### src/rtl/seq_mult_hs.sv
// Iterative shift-add multiplier with valid/ready handshakes on the operand
// and result sides. Retires RADIX_K multiplier bits per cycle. Operands are
// treated as two's complement or unsigned per transaction. Signed operands
// are multiplied as magnitudes and the sign is applied in a single fix-up
// cycle, so the accumulator itself never has to handle signed values.
`timescale 1ns/1ps

module seq_mult_hs #(
   parameter int WIDTH   = 16,
   parameter int RADIX_K = 1
) (
   input  logic                 clk,
   input  logic                 reset,
   input  logic                 in_valid,
   output logic                 in_ready,
   input  logic [WIDTH-1:0]     a,
   input  logic [WIDTH-1:0]     b,
   input  logic                 signed_mode,
   output logic                 out_valid,
   input  logic                 out_ready,
   output logic [2*WIDTH-1:0]   product,
   output logic                 busy
);

   localparam int N_ITER = WIDTH / RADIX_K;
   localparam int ITER_W = (N_ITER > 1) ? $clog2(N_ITER) : 1;
   localparam logic [ITER_W-1:0] LAST_ITER = ITER_W'(N_ITER - 1);

   typedef enum logic [1:0] {
      IDLE = 2'd0,
      RUN  = 2'd1,
      FIX  = 2'd2,
      DONE = 2'd3
   } state_t;

   state_t state, state_nx;

   logic [WIDTH-1:0]   mag_a_in;
   logic [WIDTH-1:0]   mag_b_in;
   logic [2*WIDTH-1:0] a_shift;    // multiplicand magnitude, pre-shifted to the current digit weight
   logic [WIDTH-1:0]   b_mag;      // remaining multiplier magnitude, lowest digit first
   logic [2*WIDTH-1:0] acc;
   logic [2*WIDTH-1:0] partial;
   logic [RADIX_K-1:0] digit;
   logic [ITER_W-1:0]  iter;
   logic               neg;

   // Operand magnitudes and the partial product for the current digit.
   always_comb begin
      mag_a_in = (signed_mode && a[WIDTH-1]) ? -a : a;
      mag_b_in = (signed_mode && b[WIDTH-1]) ? -b : b;
      digit    = b_mag[RADIX_K-1:0];
      // The running product never exceeds 2*WIDTH bits, so truncation here is exact.
      partial  = a_shift * {{(2*WIDTH-RADIX_K){1'b0}}, digit};
   end

   // State register.
   always_ff @(posedge clk or posedge reset) begin
      // NOTE: sequential state always uses non-blocking assignments so every
      // register samples pre-edge values regardless of block ordering.
      if (reset) state <= IDLE;
      else       state <= state_nx;
   end

   // Next-state logic: fixed-length RUN phase, one FIX cycle, then hold in DONE.
   always_comb begin
      // NOTE: defaulting to the current state first keeps every path assigned,
      // which is what prevents a latch being inferred.
      state_nx = state;
      case (state)
         IDLE: if (in_valid)          state_nx = RUN;
         RUN:  if (iter == LAST_ITER) state_nx = FIX;
         FIX:                         state_nx = DONE;
         DONE: if (out_ready)         state_nx = IDLE;
         default:                     state_nx = IDLE;
      endcase
   end

   // Handshake outputs decoded from the state.
   always_comb begin
      in_ready = (state == IDLE);
      busy     = (state != IDLE);
   end

   // Datapath: latch magnitudes on accept, accumulate digits, apply sign, hold result.
   always_ff @(posedge clk or posedge reset) begin
      // NOTE: every datapath register is reset, so an abort mid-RUN leaves no
      // stale partial result that could later surface on product.
      if (reset) begin
         a_shift   <= '0;
         b_mag     <= '0;
         acc       <= '0;
         iter      <= '0;
         neg       <= 1'b0;
         product   <= '0;
         out_valid <= 1'b0;
      end else begin
         case (state)
            IDLE: begin
               if (in_valid) begin
                  a_shift <= {{WIDTH{1'b0}}, mag_a_in};
                  b_mag   <= mag_b_in;
                  neg     <= signed_mode & (a[WIDTH-1] ^ b[WIDTH-1]);
                  acc     <= '0;
                  iter    <= '0;
               end
            end
            RUN: begin
               acc     <= acc + partial;
               a_shift <= a_shift << RADIX_K;
               b_mag   <= b_mag >> RADIX_K;
               iter    <= iter + 1'b1;
            end
            FIX: begin
               product   <= neg ? -acc : acc;
               out_valid <= 1'b1;
            end
            DONE: begin
               if (out_ready) out_valid <= 1'b0;
            end
            default: ;
         endcase
      end
   end

endmodule

### config.mk
export PLATFORM = ihp-sg13g2
export DESIGN_NAME = seq_mult_hs
export DESIGN_NICKNAME = d
export VERILOG_FILES = /design/src/rtl/seq_mult_hs.sv
export SDC_FILE = /design/constraint.sdc
export NUM_CORES = 1
export LEC_CHECK = 0
export BUFFER_PORTS_ARGS = -buffer_cell sg13g2_buf_2
export CAP_MARGIN = 20
export CELL_PAD_IN_SITES_DETAIL_PLACEMENT = 0
export CELL_PAD_IN_SITES_GLOBAL_PLACEMENT = 2
export CORE_MARGIN = 22
export CORE_UTILIZATION = 39
export DETAILED_ROUTE_END_ITERATION = 16
export GPL_ROUTABILITY_DRIVEN = 0
export PLACE_DENSITY = 0.83
export SYNTH_ARGS = -nofsm -noshare
export SYNTH_HDL_FRONTEND = slang
export SYNTH_SLANG_ARGS = --single-unit
### constraint.sdc
create_clock -name clk -period 3.6 [get_ports clk]
set_input_delay 0.72 -clock clk [delete_from_list [all_inputs] [get_ports clk]]
set_output_delay 0.72 -clock clk [all_outputs]
set_load 0.01 [all_outputs]
# Yosys cells after proc, flatten, opt, wreduce, memory -nomap -nowiden
# Index checks and enable logic that the tools add are counted.
dict set report word_totals {
  ff_bits 120
  input_bits 37
  output_inout_bits 35
  word_cells 50
}
dict set report classes {
  add_sub_neg 5
  multipliers 1
  n_eq_ne 7
  n_mux 17
  bitwise 2
  n_reduce_logical 10
}
# cell n
set ops {}
lappend ops {{$pmux 32 s2} 2}
lappend ops {{$mux 32} 3}
lappend ops {{$mux 16} 3}
lappend ops {{$add 32x32->32} 1}
lappend ops {{$mul 32x1->32} 1}
lappend ops {{$neg 16->16} 2}
lappend ops {{$neg 32->32} 1}
lappend ops {{$pmux 16 s2} 1}
lappend ops {{$pmux 2 s4} 1}
lappend ops {{$pmux 4 s2} 1}
lappend ops {{$mux 2} 3}
lappend ops {{$ne 2x2->1 const B} 3}
lappend ops {{$reduce_and 2->1} 3}
lappend ops {{$reduce_bool 2->1} 3}
lappend ops {{$add 4x1->4 const B} 1}
lappend ops {{$eq 2x2->1 const B} 2}
lappend ops {{$eq 4x4->1 const B} 1}
lappend ops {{$mux 4} 1}
lappend ops {{$reduce_and 3->1} 1}
lappend ops {{$eq 2x1->1 const B} 1}
lappend ops {{$logic_and 1x1->1} 2}
lappend ops {{$logic_not 2->1} 1}
lappend ops {{$pmux 1 s2} 1}
lappend ops {{$and 1x1->1} 1}
lappend ops {{other kinds (2)} 2}

# Longest topological paths before layout
# Gate-level depths: netlist of run 1.
dict set report logic_depth {
  ltp_word 4
  ltp_mapped 17
}

# Least setup slack after synthesis of run 1
# OpenSTA, ideal clock, no wires.
dict set report synth_timing {
  path_type {register to register}
  from {register acc[0]}
  to {register product[31]}
  arrival_ns 2.074
  setup_slack_ns 1.400
  path_stages_with_launch 16
  path_buffers 2
  period_less_slack_ns 2.200
  cell_sequence {dfrbpq_1 -> buf_16 -> nor4_2 -> nand4_1 -> nor4_2 -> nand4_1 -> nor4_2 -> nand2_2 -> or4_1 -> buf_4 -> nor3_2 -> a21o_2 -> nand3_1 -> o21ai_1 -> xnor2_1 -> o21ai_1}
}
dict set report synth_between {
  elab_chain_cells 2
}
# item line
set synth_lines {}
lappend synth_lines {{start: declaration} 42} ;# logic [2*WIDTH-1:0] acc;
lappend synth_lines {{start signal: assignment} 109} ;# acc <= acc + partial;
lappend synth_lines {{$neg 32->32} 115} ;# product <= neg ? -acc : acc;
lappend synth_lines {{$mux 32} 115}
lappend synth_lines {{end signal: assignment} 115}
lappend synth_lines {{end: declaration} 21} ;# output logic [2*WIDTH-1:0] product,
# No other way between the ends.
# A chain may end at the register's enable or synchronous reset.

# Final worst setup path of run 1
dict set report layout_timing {
  from {register b_mag[0]}
  to {register acc[29]}
}
dict set report layout_between {
  elab_chain_cells 3
}
# item line
set layout_lines {}
lappend layout_lines {{start: declaration} 41} ;# logic [WIDTH-1:0] b_mag;
lappend layout_lines {{start signal: assignment} 102} ;# b_mag <= mag_b_in;
lappend layout_lines {{start signal: assignment} 111} ;# b_mag <= b_mag >> RADIX_K;
lappend layout_lines {{$mul 32x1->32} 54} ;# partial = a_shift * {{(2*WIDTH-RADIX_K){1'b0}}, digit};
lappend layout_lines {{$add 32x32->32} 109}
lappend layout_lines {{$pmux 32 s2} 98} ;# case (state)
# No other way between the ends.

==> key figures, run 1 <==
Die
  • Die height: roughly 250 um
  • Die X: about 250 um
  • Core footprint: a little over 40,000 um^2
  • Io pins: between 70 and 80
  • Row count: 53
  • Starting Density: approximately two fifths
  • Full die area: between 60,000 and 70,000 um^2
  • Tapcells: 0

Detailed routing
  • Vias: 8,117
  • Post-Route WL: between 30,000 and 40,000 um
  • Via-to-Cell Ratio: 6.26
  • DRC violations left: 0
  • Drt pass-1 iters: 4
  • Wire length per cell: ~26 um
  • DR iter-0 viols: around 390
  • DRT antenna net count: 0

Clocking
  • Postcts setup bufs: 0
  • Clock transition at the registers of the reported paths: 30 ps
  • CTS H-tree depth: 5
  • CTS buffer count: a little under 50
  • Maximum clock insertion buffer count: 3
  • Post_cts resized: 0
  • CTS root buf: buf_8
  • Worst-Skew Late Latency: 380 ps
  • TritonCTS clock tree: built
  • Hold buffer count at CTS: 0
  • Clock sinks: 120

Final layout
  • Area Growth Syn to Fin: 10.7%
  • # diodes: 0
  • Final instance area: between 15,000 and 20,000 um^2
  • Nets@finish: about 1,300
  • Share of layout cells above drive strength 1: roughly 10%

Logic synthesis
  • Seq cells post-synth: between 100 and 150
  • Synth area leader: dfrbpq_1
  • Post-synthesis sequential area ratio: 36.7%
  • Syn nets: ~1,200
  • Synth top area cells: dfrbpq_1, o21ai_1, nand2_1
  • Synth top area share: between 30 and 40%
  • Dominant synthesized flop cell: dfrbpq_1
  • Most frequent cell after synthesis: o21ai_1
  • Syn avg cell area: around 14 um^2
  • Yosys cell types: 37
  • Most frequent cells after synthesis: o21ai_1, nand2_1, dfrbpq_1
  • Synthesized instance count: roughly 1,200
  • Synth warn: 1
  • Synth Cell Area: between 15,000 and 20,000 um^2

Setup path
  • Setup crit end kind: register
  • Crit-path max FO: 8
  • CP startpoint kind: register
  • Critical Path AT: 3020 ps
  • Crit path kind: reg2reg
  • Required @ worst endpoint: 3840 ps

Hold path
  • HP Class: reg2reg

Timing
  • Post-layout min period: around 2800 ps
  • Endpoints failing hold: 0
  • Clk_skew: between 9 and 10 ps
  • Slew headroom: approximately 78%
  • Final slew viol count: 0
  • Max-fanout violation count: 1
  • Fin Setup TNS: 0 ps
  • Fin crit share: between 70 and 80%
  • Setup-failing EPs final: 0
  • Worst slew pin tran: ~540 ps
  • RSZ-0062 raised after global routing: no
  • Fmax: approximately 360 MHz

Global route
  • Aggregate global-route resource usage: between 7 and 8%
  • Largest net degree at the start of global routing: 17
  • Vias in the first global route: 8,301
  • First-pass GRT wire length: about 54,000 um
  • Initial antenna violation count: 0
  • Gr ovfl total: 0

Pwr
  • Maximum VDD drop: slightly above 0.007 V
  • P per Cell Area: between 400 and 500 nW/um^2
  • Leakage: between 1500 and 2000 nW

Run
  • Number of max-cap violations: 0

Outcome
  • Outcome: finished, violations left
  • Failing checks: fanout limit

Placed design
  • PortBufs: 71
  • Post-DP HPWL: around 27,000 um
  • Placed cell areas: 16,200 um^2
==> cells in the final DEF (no fill, tap or decap), types with 5 or more instances in the layout <==
cell | netlist | layout
buf_2 | 3 | 73
a21oi_1 | 58 | 58
o21ai_1 | 163 | 163
or3_1 | 5 | 5
nand2b_1 | 24 | 24
xnor2_1 | 56 | 56
buf_8 | 23 | 33
dfrbpq_1 | 120 | 120
nand3b_1 | 7 | 7
a22oi_1 | 76 | 76
buf_16 | 1 | 16
nor4_1 | 8 | 8
nand2_1 | 148 | 148
inv_1 | 78 | 86
a21o_1 | 22 | 22
nor2b_1 | 14 | 14
nand3_1 | 27 | 27
nor2_1 | 90 | 90
and3_1 | 10 | 10
or2_1 | 13 | 13
and2_1 | 29 | 29
nand4_1 | 9 | 9
nor3_1 | 27 | 27
xor2_1 | 33 | 33
a221oi_1 | 25 | 25
buf_1 | 87 | 106
==> worst paths after layout <==
kind	cells past startpoint	start	slack, ps	end
setup / recovery	16	b_mag[0]	830	acc[29]
hold / removal	1	acc[17]	270	acc[17]
setup reg to reg	16	b_mag[0]	830	acc[29]
hold reg to reg	1	acc[17]	270	acc[17]
max in group asynchronous	5	reset	2170	b_mag[12]
min in group asynchronous	2	reset	680	out_valid
==> power breakdown <==
group | switching, mW | internal [mW]
Clock | 0.543 | 1.32
Combinational | 1.48 | 0.911
Sequential | 0.335 | 2.57
Total | 2.36 | 4.80
==> state kept, by name, summed over array words and instances (netlist names) <==
| signal | cells |
|---|---|
| a_shift | 32 |
| neg | 1 |
| product | 32 |
| b_mag | 16 |
| acc | 32 |
| out_valid | 1 |
| state | 2 |
| iter | 4 |
==> cell families (layout without fill, tap and decap cells) <==
| family | after synthesis | after routing | share of synthesized area [%] |
|---|---|---|---|
| muxes | 2 | 2 | 0.238 |
| DFF | 120 | 120 | 36.7 |
| xor gates and xnor gates | 89 | 89 | 8.06 |
| and+or+nand+nor | 425 | 425 | 22.6 |
| buffers and inverters | 195 | 316 | 10.6 |
| AOI/OAI and AO/OA | 345 | 345 | 21.8 |
==> worst max-delay path, stage by stage (launching register included) <==
cell and delay [ps]:
dfrbpq_1 250, buf_1 150, buf_1 170, buf_2 160, nand2_1 110, xnor2_1 180
nor3_2 210, and3_1 170, a22oi_1 80, o21ai_1 90, a21oi_1 140, a21o_1 180
a221oi_1 310, a21o_1 190, nand3_1 100, nand3b_1 130, o21ai_1 50
==> layout make-up <==
| class | count | area [um^2] |
|---|---|---|
| Inverter | 80 | 439 |
| Clock buffer | 49 | 1500 |
| Fill cell | 2565 | 22800 |
| Timing Repair Buffer | 179 | 1430 |
| Sequential cell | 120 | 5880 |
| Multi-Input combinational cell | 861 | 8440 |
| Clock inverter | 8 | 43.5 |
==> routing by layer <==
layer	share of wire, %	vias to the layer above	wire length (um)	global-route usage [%]
Metal5	0	-	0	0
Metal4	1.4	0	479	0.0499
Metal3	46	85	15700	12.5
Metal2	53	3705	18100	17.9
Metal1	-	4327	-	-
==> through the flow <==
stage	utilization, %	hold WS [ps]	instances	setup WS, ps	power, mW
4_1_cts	43.7	277	1297	862	7.21
5_1_grt	43.7	292	1297	548	7.64
3_3_place_gp	39.9	265	1240	877	5.31
2_1_floorplan	-	277	1176	617	4.74
3_5_place_dp	39.9	269	1240	852	5.32
6_report	43.7	275	1297	827	7.16
Note: power is estimated with default switching activity, not from simulation.
==> inputs of run 2 (changes only) <==
==> constraint.sdc (replaced) <==
create_clock -name clk -period 2.71 [get_ports clk]
set_input_delay 0.542 -clock clk [delete_from_list [all_inputs] [get_ports clk]]
set_output_delay 0.542 -clock clk [all_outputs]
set_load 0.01 [all_outputs]
==> key figures, run 2 (synthesis results as in run 1) <==
Pwr
  • Combinational share of power: roughly a third
  • P_int: about 6.4 mW
  • P per Cell Area: around 540 nW/um^2
  • Leakage: between 1500 and 2000 nW
  • Sw Share: roughly a third
  • Switch Pwr: 3.18 mW
  • Maximum VDD drop: roughly 0.0098 V
  • Clock power frac: 25.8%
  • Reg power frac: about two fifths

Timing
  • Post-layout min period: 2490 ps
  • Clk_skew: around 8 ps
  • Fin crit share: between 90 and 100%
  • Slew headroom: between 80% and 90%
  • Final slew viol count: 0
  • Setup-failing EPs final: 0
  • Fmax: 401 MHz
  • Final hold slack: around 280 ps
  • Max-fanout violation count: 1
  • Final WS setup: between 200 and 250 ps
  • Worst slew pin tran: 430 ps
  • Endpoints failing hold: 0

Setup path
  • Required @ worst endpoint: between 2000 and 3000 ps
  • Setup crit end kind: register
  • Crit path kind: reg2reg
  • Crit path cell chain: nor4_2 -> nand4_1 -> buf_2 -> nor4_2 -> nand4_1 -> nor4_2 -> nand2_2 -> or4_1 -> nor3_2 -> a21o_2 -> nand3_1 -> o21ai_1 -> xnor2_1 -> o21ai_1
  • Most used cell, CP: nor4_2
  • CP startpoint kind: register
  • Slowest cell on crit path: or4_1
  • Biggest cell delay along the critical path: approximately 300 ps
  • Crit-path max FO: 6
  • Critical Path AT: 2740 ps
  • R2r worst-path depth: 14

Clocking
  • CTS buffer count: 49
  • CTS H-tree depth: 5
  • Clock transition at the registers of the reported paths: roughly 20 ps
  • Clock sinks: 120
  • TritonCTS clock tree: built
  • Maximum clock insertion buffer count: 3
  • Worst-Skew Late Latency: 370 ps
  • Post_cts resized: 0
  • Hold buffer count at CTS: 0
  • Postcts setup bufs: 0
  • CTS root buf: buf_8

Global route
  • Gr ovfl total: 0
  • Vias in the first global route: around 8,500
  • Aggregate global-route resource usage: 7.59%
  • Initial antenna violation count: 0
  • Largest net degree at the start of global routing: 17
  • First-pass GRT wire length: approximately 55,000 um

Die
  • Full die area: between 60,000 and 70,000 um^2
  • Io pins: 72
  • Starting Density: between 30% and 40%
  • Die height: between 200 and 250 um
  • Die X: ~250 um
  • Core footprint: a little over 40,000 um^2
  • Tapcells: 0
  • Row count: 53

Placed design
  • Place WS: ~98 ps
  • Placed cells: ~1,200
  • PortBufs: between 70 and 80
  • Placed cell areas: about 16,000 um^2
  • Post-DP HPWL: between 20,000 and 30,000 um

Final layout
  • # diodes: 0
  • Final core occ: around 44%
  • Most frequent cells in the layout: o21ai_1, nand2_1, dfrbpq_1
  • Commonest non-fill, non-tap cell in the layout: o21ai_1
  • Top flop regs: a_shift (32), acc (32), product (32)
  • Area Growth Syn to Fin: 11.5%
  • Final instance area: about 18,000 um^2
  • Share of layout cells above drive strength 1: a little over a tenth
  • Non-filler cells, final: between 1,000 and 1,500
  • Nets@finish: about 1,300

Detailed routing
  • Wire length per cell: 26.7 um
  • Drt pass-1 iters: 5
  • DR iter-0 viols: just over 500
  • Vias: approximately 8,300
  • DRC violations left: 0
  • DRT antenna net count: 0
  • Via-to-Cell Ratio: 6.35
  • Post-Route WL: 35,000 um

Outcome
  • Failing checks: fanout limit
  • Outcome: finished, violations left

Run
  • Number of max-cap violations: 0

Hold path
  • Hold Path Depth: 2
  • HP Class: reg2reg
run 2: worst max-delay path, delay by kind of cell (launching register included):
kind / cells / cell delay [ps]
AOI/OAI and AO/OA: 3 / 330
xor gates and xnor gates: 1 / 110
buffers and inverters: 1 / 110
DFF: 1 / 210
and+or+nand+nor: 9 / 1600
run 2: metal layers:
metal	routed length [um]	track usage, %
Metal3	16100	12.6
Metal4	841	0.0285
Metal2	18100	18.3
Metal5	0	0
run 2: path summary, 6_finish.rpt:
path	slack (ps)	start	to
worst max-delay path	220	acc[2]	product[31]
worst min-delay path	280	product[14]	product[14]
worst max register to register	220	acc[2]	product[31]
worst min register to register	280	product[14]	product[14]
max in group asynchronous	1490	reset	acc[7]
min in group asynchronous	450	reset	product[30]
run 2: through the flow:
stage / total power, mW / setup TNS [ps]
CTS: 9.62 / 0
detailed placement: 7.11 / 0
global placement: 7.08 / 0
global route: 10.2 / -15.5
finish: 9.59 / 0
floorplan: 6.29 / 0
run 2: cell type report:
| class | instances | area [um^2] |
|---|---|---|
| inverter | 80 | 441 |
| clock inverter | 8 | 43.5 |
| timing repair buffer | 192 | 1550 |
| fill | 2576 | 22700 |
| multi-input combinational | 861 | 8440 |
| sequential | 120 | 5880 |
| clock buffer | 49 | 1500 |
run 2: power by group through the flow:
stage	logic, mW	clock network (mW)	registers (mW)
after detailed placement	3.21	0	3.90
final	3.24	2.48	3.87
after floorplan	2.65	0	3.64
after CTS	3.23	2.51	3.88
after global placement	3.19	0	3.89
after global routing	3.64	2.61	3.95
==> inputs of run 3 (changes only) <==
--- a/config.mk
+++ b/config.mk
@@ -7,13 +7,13 @@
 export LEC_CHECK = 0
 export BUFFER_PORTS_ARGS = -buffer_cell sg13g2_buf_2
 export CAP_MARGIN = 20
-export CELL_PAD_IN_SITES_DETAIL_PLACEMENT = 0
+export CELL_PAD_IN_SITES_DETAIL_PLACEMENT = 1
 export CELL_PAD_IN_SITES_GLOBAL_PLACEMENT = 2
 export CORE_MARGIN = 22
-export CORE_UTILIZATION = 39
+export CORE_UTILIZATION = 42
 export DETAILED_ROUTE_END_ITERATION = 16
 export GPL_ROUTABILITY_DRIVEN = 0
-export PLACE_DENSITY = 0.83
+export PLACE_DENSITY = 0.88
 export SYNTH_ARGS = -nofsm -noshare
 export SYNTH_HDL_FRONTEND = slang
 export SYNTH_SLANG_ARGS = --single-unit
==> constraint.sdc (replaced) <==
create_clock -name clk -period 3.07 [get_ports clk]
set_input_delay 0.614 -clock clk [delete_from_list [all_inputs] [get_ports clk]]
set_output_delay 0.614 -clock clk [all_outputs]
set_load 0.01 [all_outputs]
==> key figures, run 3 (synthesis results as in run 1) <==
Placed design
  • Place WS: around 400 ps
  • Placed cell areas: about 16,000 um^2
  • Post-DP HPWL: ~28,000 um
  • PortBufs: 71

Final layout
  • Final core occ: around 47%
  • # diodes: 0
  • Top flop regs: a_shift (32), acc (32), product (32)
  • Area Growth Syn to Fin: 10.8%
  • Most frequent cells in the layout: o21ai_1, nand2_1, dfrbpq_1
  • Share of layout cells above drive strength 1: between 10% and 20%
  • Nets@finish: between 1,000 and 1,500
  • Fill cell total of the finished layout: about 2,700
  • Final instance area: about 18,000 um^2
  • Commonest non-fill, non-tap cell in the layout: o21ai_1

Timing
  • Endpoints failing hold: 0
  • Setup-failing EPs final: 0
  • Max-fanout violation count: 1
  • Fmax: approximately 370 MHz
  • Fin crit share: between 80 and 90%
  • Post-layout min period: between 2000 and 3000 ps
  • Final hold slack: approximately 280 ps
  • Slew headroom: between 80% and 90%
  • Final slew viol count: 0
  • Fin Setup TNS: 0 ps
  • Worst slew pin tran: 398 ps
  • RSZ-0062 raised after global routing: no
  • Final WS setup: 401 ps
  • Clk_skew: ~18 ps

Detailed routing
  • Post-Route WL: ~37,000 um
  • Vias: between 8,000 and 9,000
  • Via-to-Cell Ratio: 6.43
  • Wire length per cell: roughly 28 um
  • Drt pass-1 iters: 5
  • DRT antenna net count: 0
  • DRC violations left: 0
  • DR iter-0 viols: between 300 and 400

Die
  • Starting Density: a little over two fifths
  • Io pins: a little over 70
  • Die X: around 240 um
  • Die height: about 240 um
  • Full die area: around 57,000 um^2
  • Row count: 51
  • Core footprint: roughly 38,000 um^2
  • Tapcells: 0

Clocking
  • Hold buffer count at CTS: 0
  • Maximum clock insertion buffer count: 3
  • Postcts setup bufs: 0
  • CTS root buf: buf_8
  • Clock sinks: 120
  • CTS buffer count: 49
  • Clock transition at the registers of the reported paths: about 20 ps
  • TritonCTS clock tree: built
  • CTS H-tree depth: 5
  • Post_cts resized: 0
  • Worst-Skew Late Latency: around 380 ps

Global route
  • Vias in the first global route: between 8,000 and 9,000
  • Aggregate global-route resource usage: under 10%
  • First-pass GRT wire length: around 58,000 um
  • Largest net degree at the start of global routing: 17
  • Gr ovfl total: 0
  • Initial antenna violation count: 0

Hold path
  • Hold Path Depth: 2
  • Hold endpoint: product[19]
  • HP Class: reg2reg
  • HP Start: product[19]

Setup path
  • Crit-path max FO: 8
  • CP startpoint kind: register
  • Slowest cell on crit path: a221oi_1
  • Delay-heaviest family, CP: compound AO/OA/AOI/OAI gates
  • Critical Path AT: about 2900 ps
  • R2r worst-path depth: 13
  • R2R Path End: acc[30]
  • Worst R2R Setup Slack: ~400 ps
  • Buf/Inv on CP: 0
  • Biggest cell delay along the critical path: 330 ps
  • Required @ worst endpoint: roughly 3300 ps
  • Crit path cell chain: a22oi_1 -> o21ai_1 -> a21oi_1 -> o21ai_1 -> a221oi_1 -> nor4_1 -> or2_1 -> a22oi_1 -> a221oi_1 -> nand3_1 -> a21o_1 -> a21oi_1 -> nand3b_1
  • Setup crit end kind: register
  • Reg-to-reg critical path startpoint: acc[1]
  • Crit path kind: reg2reg

Pwr
  • P per Cell Area: between 400 and 500 nW/um^2
  • Maximum VDD drop: 0.0159 V
  • Leakage: ~1200 nW

Run
  • Number of max-cap violations: 0

Outcome
  • Failing checks: fanout limit
  • Outcome: finished, violations left
[run 3: cell types whose count changed in the layout (fill, tap and decap cells not counted)]
| cell | previous run | this run |
|---|---|---|
| buf_2 | 78 | 76 |
| inv_1 | 85 | 86 |
| buf_8 | 34 | 33 |
| buf_1 | 113 | 105 |
| inv_2 | 3 | 2 |
[run 3: report_power, final]
group	total (mW)	switching [mW]	internal, mW
Sequential	3.43	0.421	3.01
Combinational	2.86	1.79	1.07
Clock	2.21	0.659	1.55
[run 3: how the worst max path moves through the flow]
stage	from	endpoint	cells after the start
global placement	acc[1]	product[31]	13
floorplan	reset	a_shift[0]	1
global route	acc[1]	acc[30]	13
finish	acc[1]	acc[30]	13
detailed placement	acc[1]	acc[29]	13
CTS	acc[1]	acc[30]	13
[run 3: metrics by stage]
stage,instances,power [mW]
floorplan,1176,5.56
global placement,1242,6.21
detailed placement,1242,6.29
CTS,1299,8.53
global route,1299,9.02
finish,1299,8.50
[run 3: area by class of cell]
cell class / instances / area [um^2] / share of cell area [%]
Multi-Input combinational cell: 861 / 8440 / 47.5
Sequential cell: 120 / 5880 / 33.1
Clock buffer: 49 / 1500 / 8.47
Timing Repair Buffer: 181 / 1450 / 8.17
Inverter: 80 / 439 / 2.47
Clock inverter: 8 / 43.5 / 0.245
[run 3: metal layers]
| layer | global-route usage (%) | part of all wire, % | wire length (um) | vias to the layer above |
|---|---|---|---|---|
| Metal5 | 0 | 0 | 0 | - |
| Metal3 | 13.3 | 44 | 16000 | 150 |
| Metal1 | - | - | - | 4345 |
| Metal2 | 21.5 | 54 | 19900 | 3861 |
| Metal4 | 0 | 2.3 | 852 | 0 |
[run 3: worst min-delay path, stage by stage, from the launching register on]
cell      delay, ps
dfrbpq_1        170
nand2_1          30
o21ai_1          40
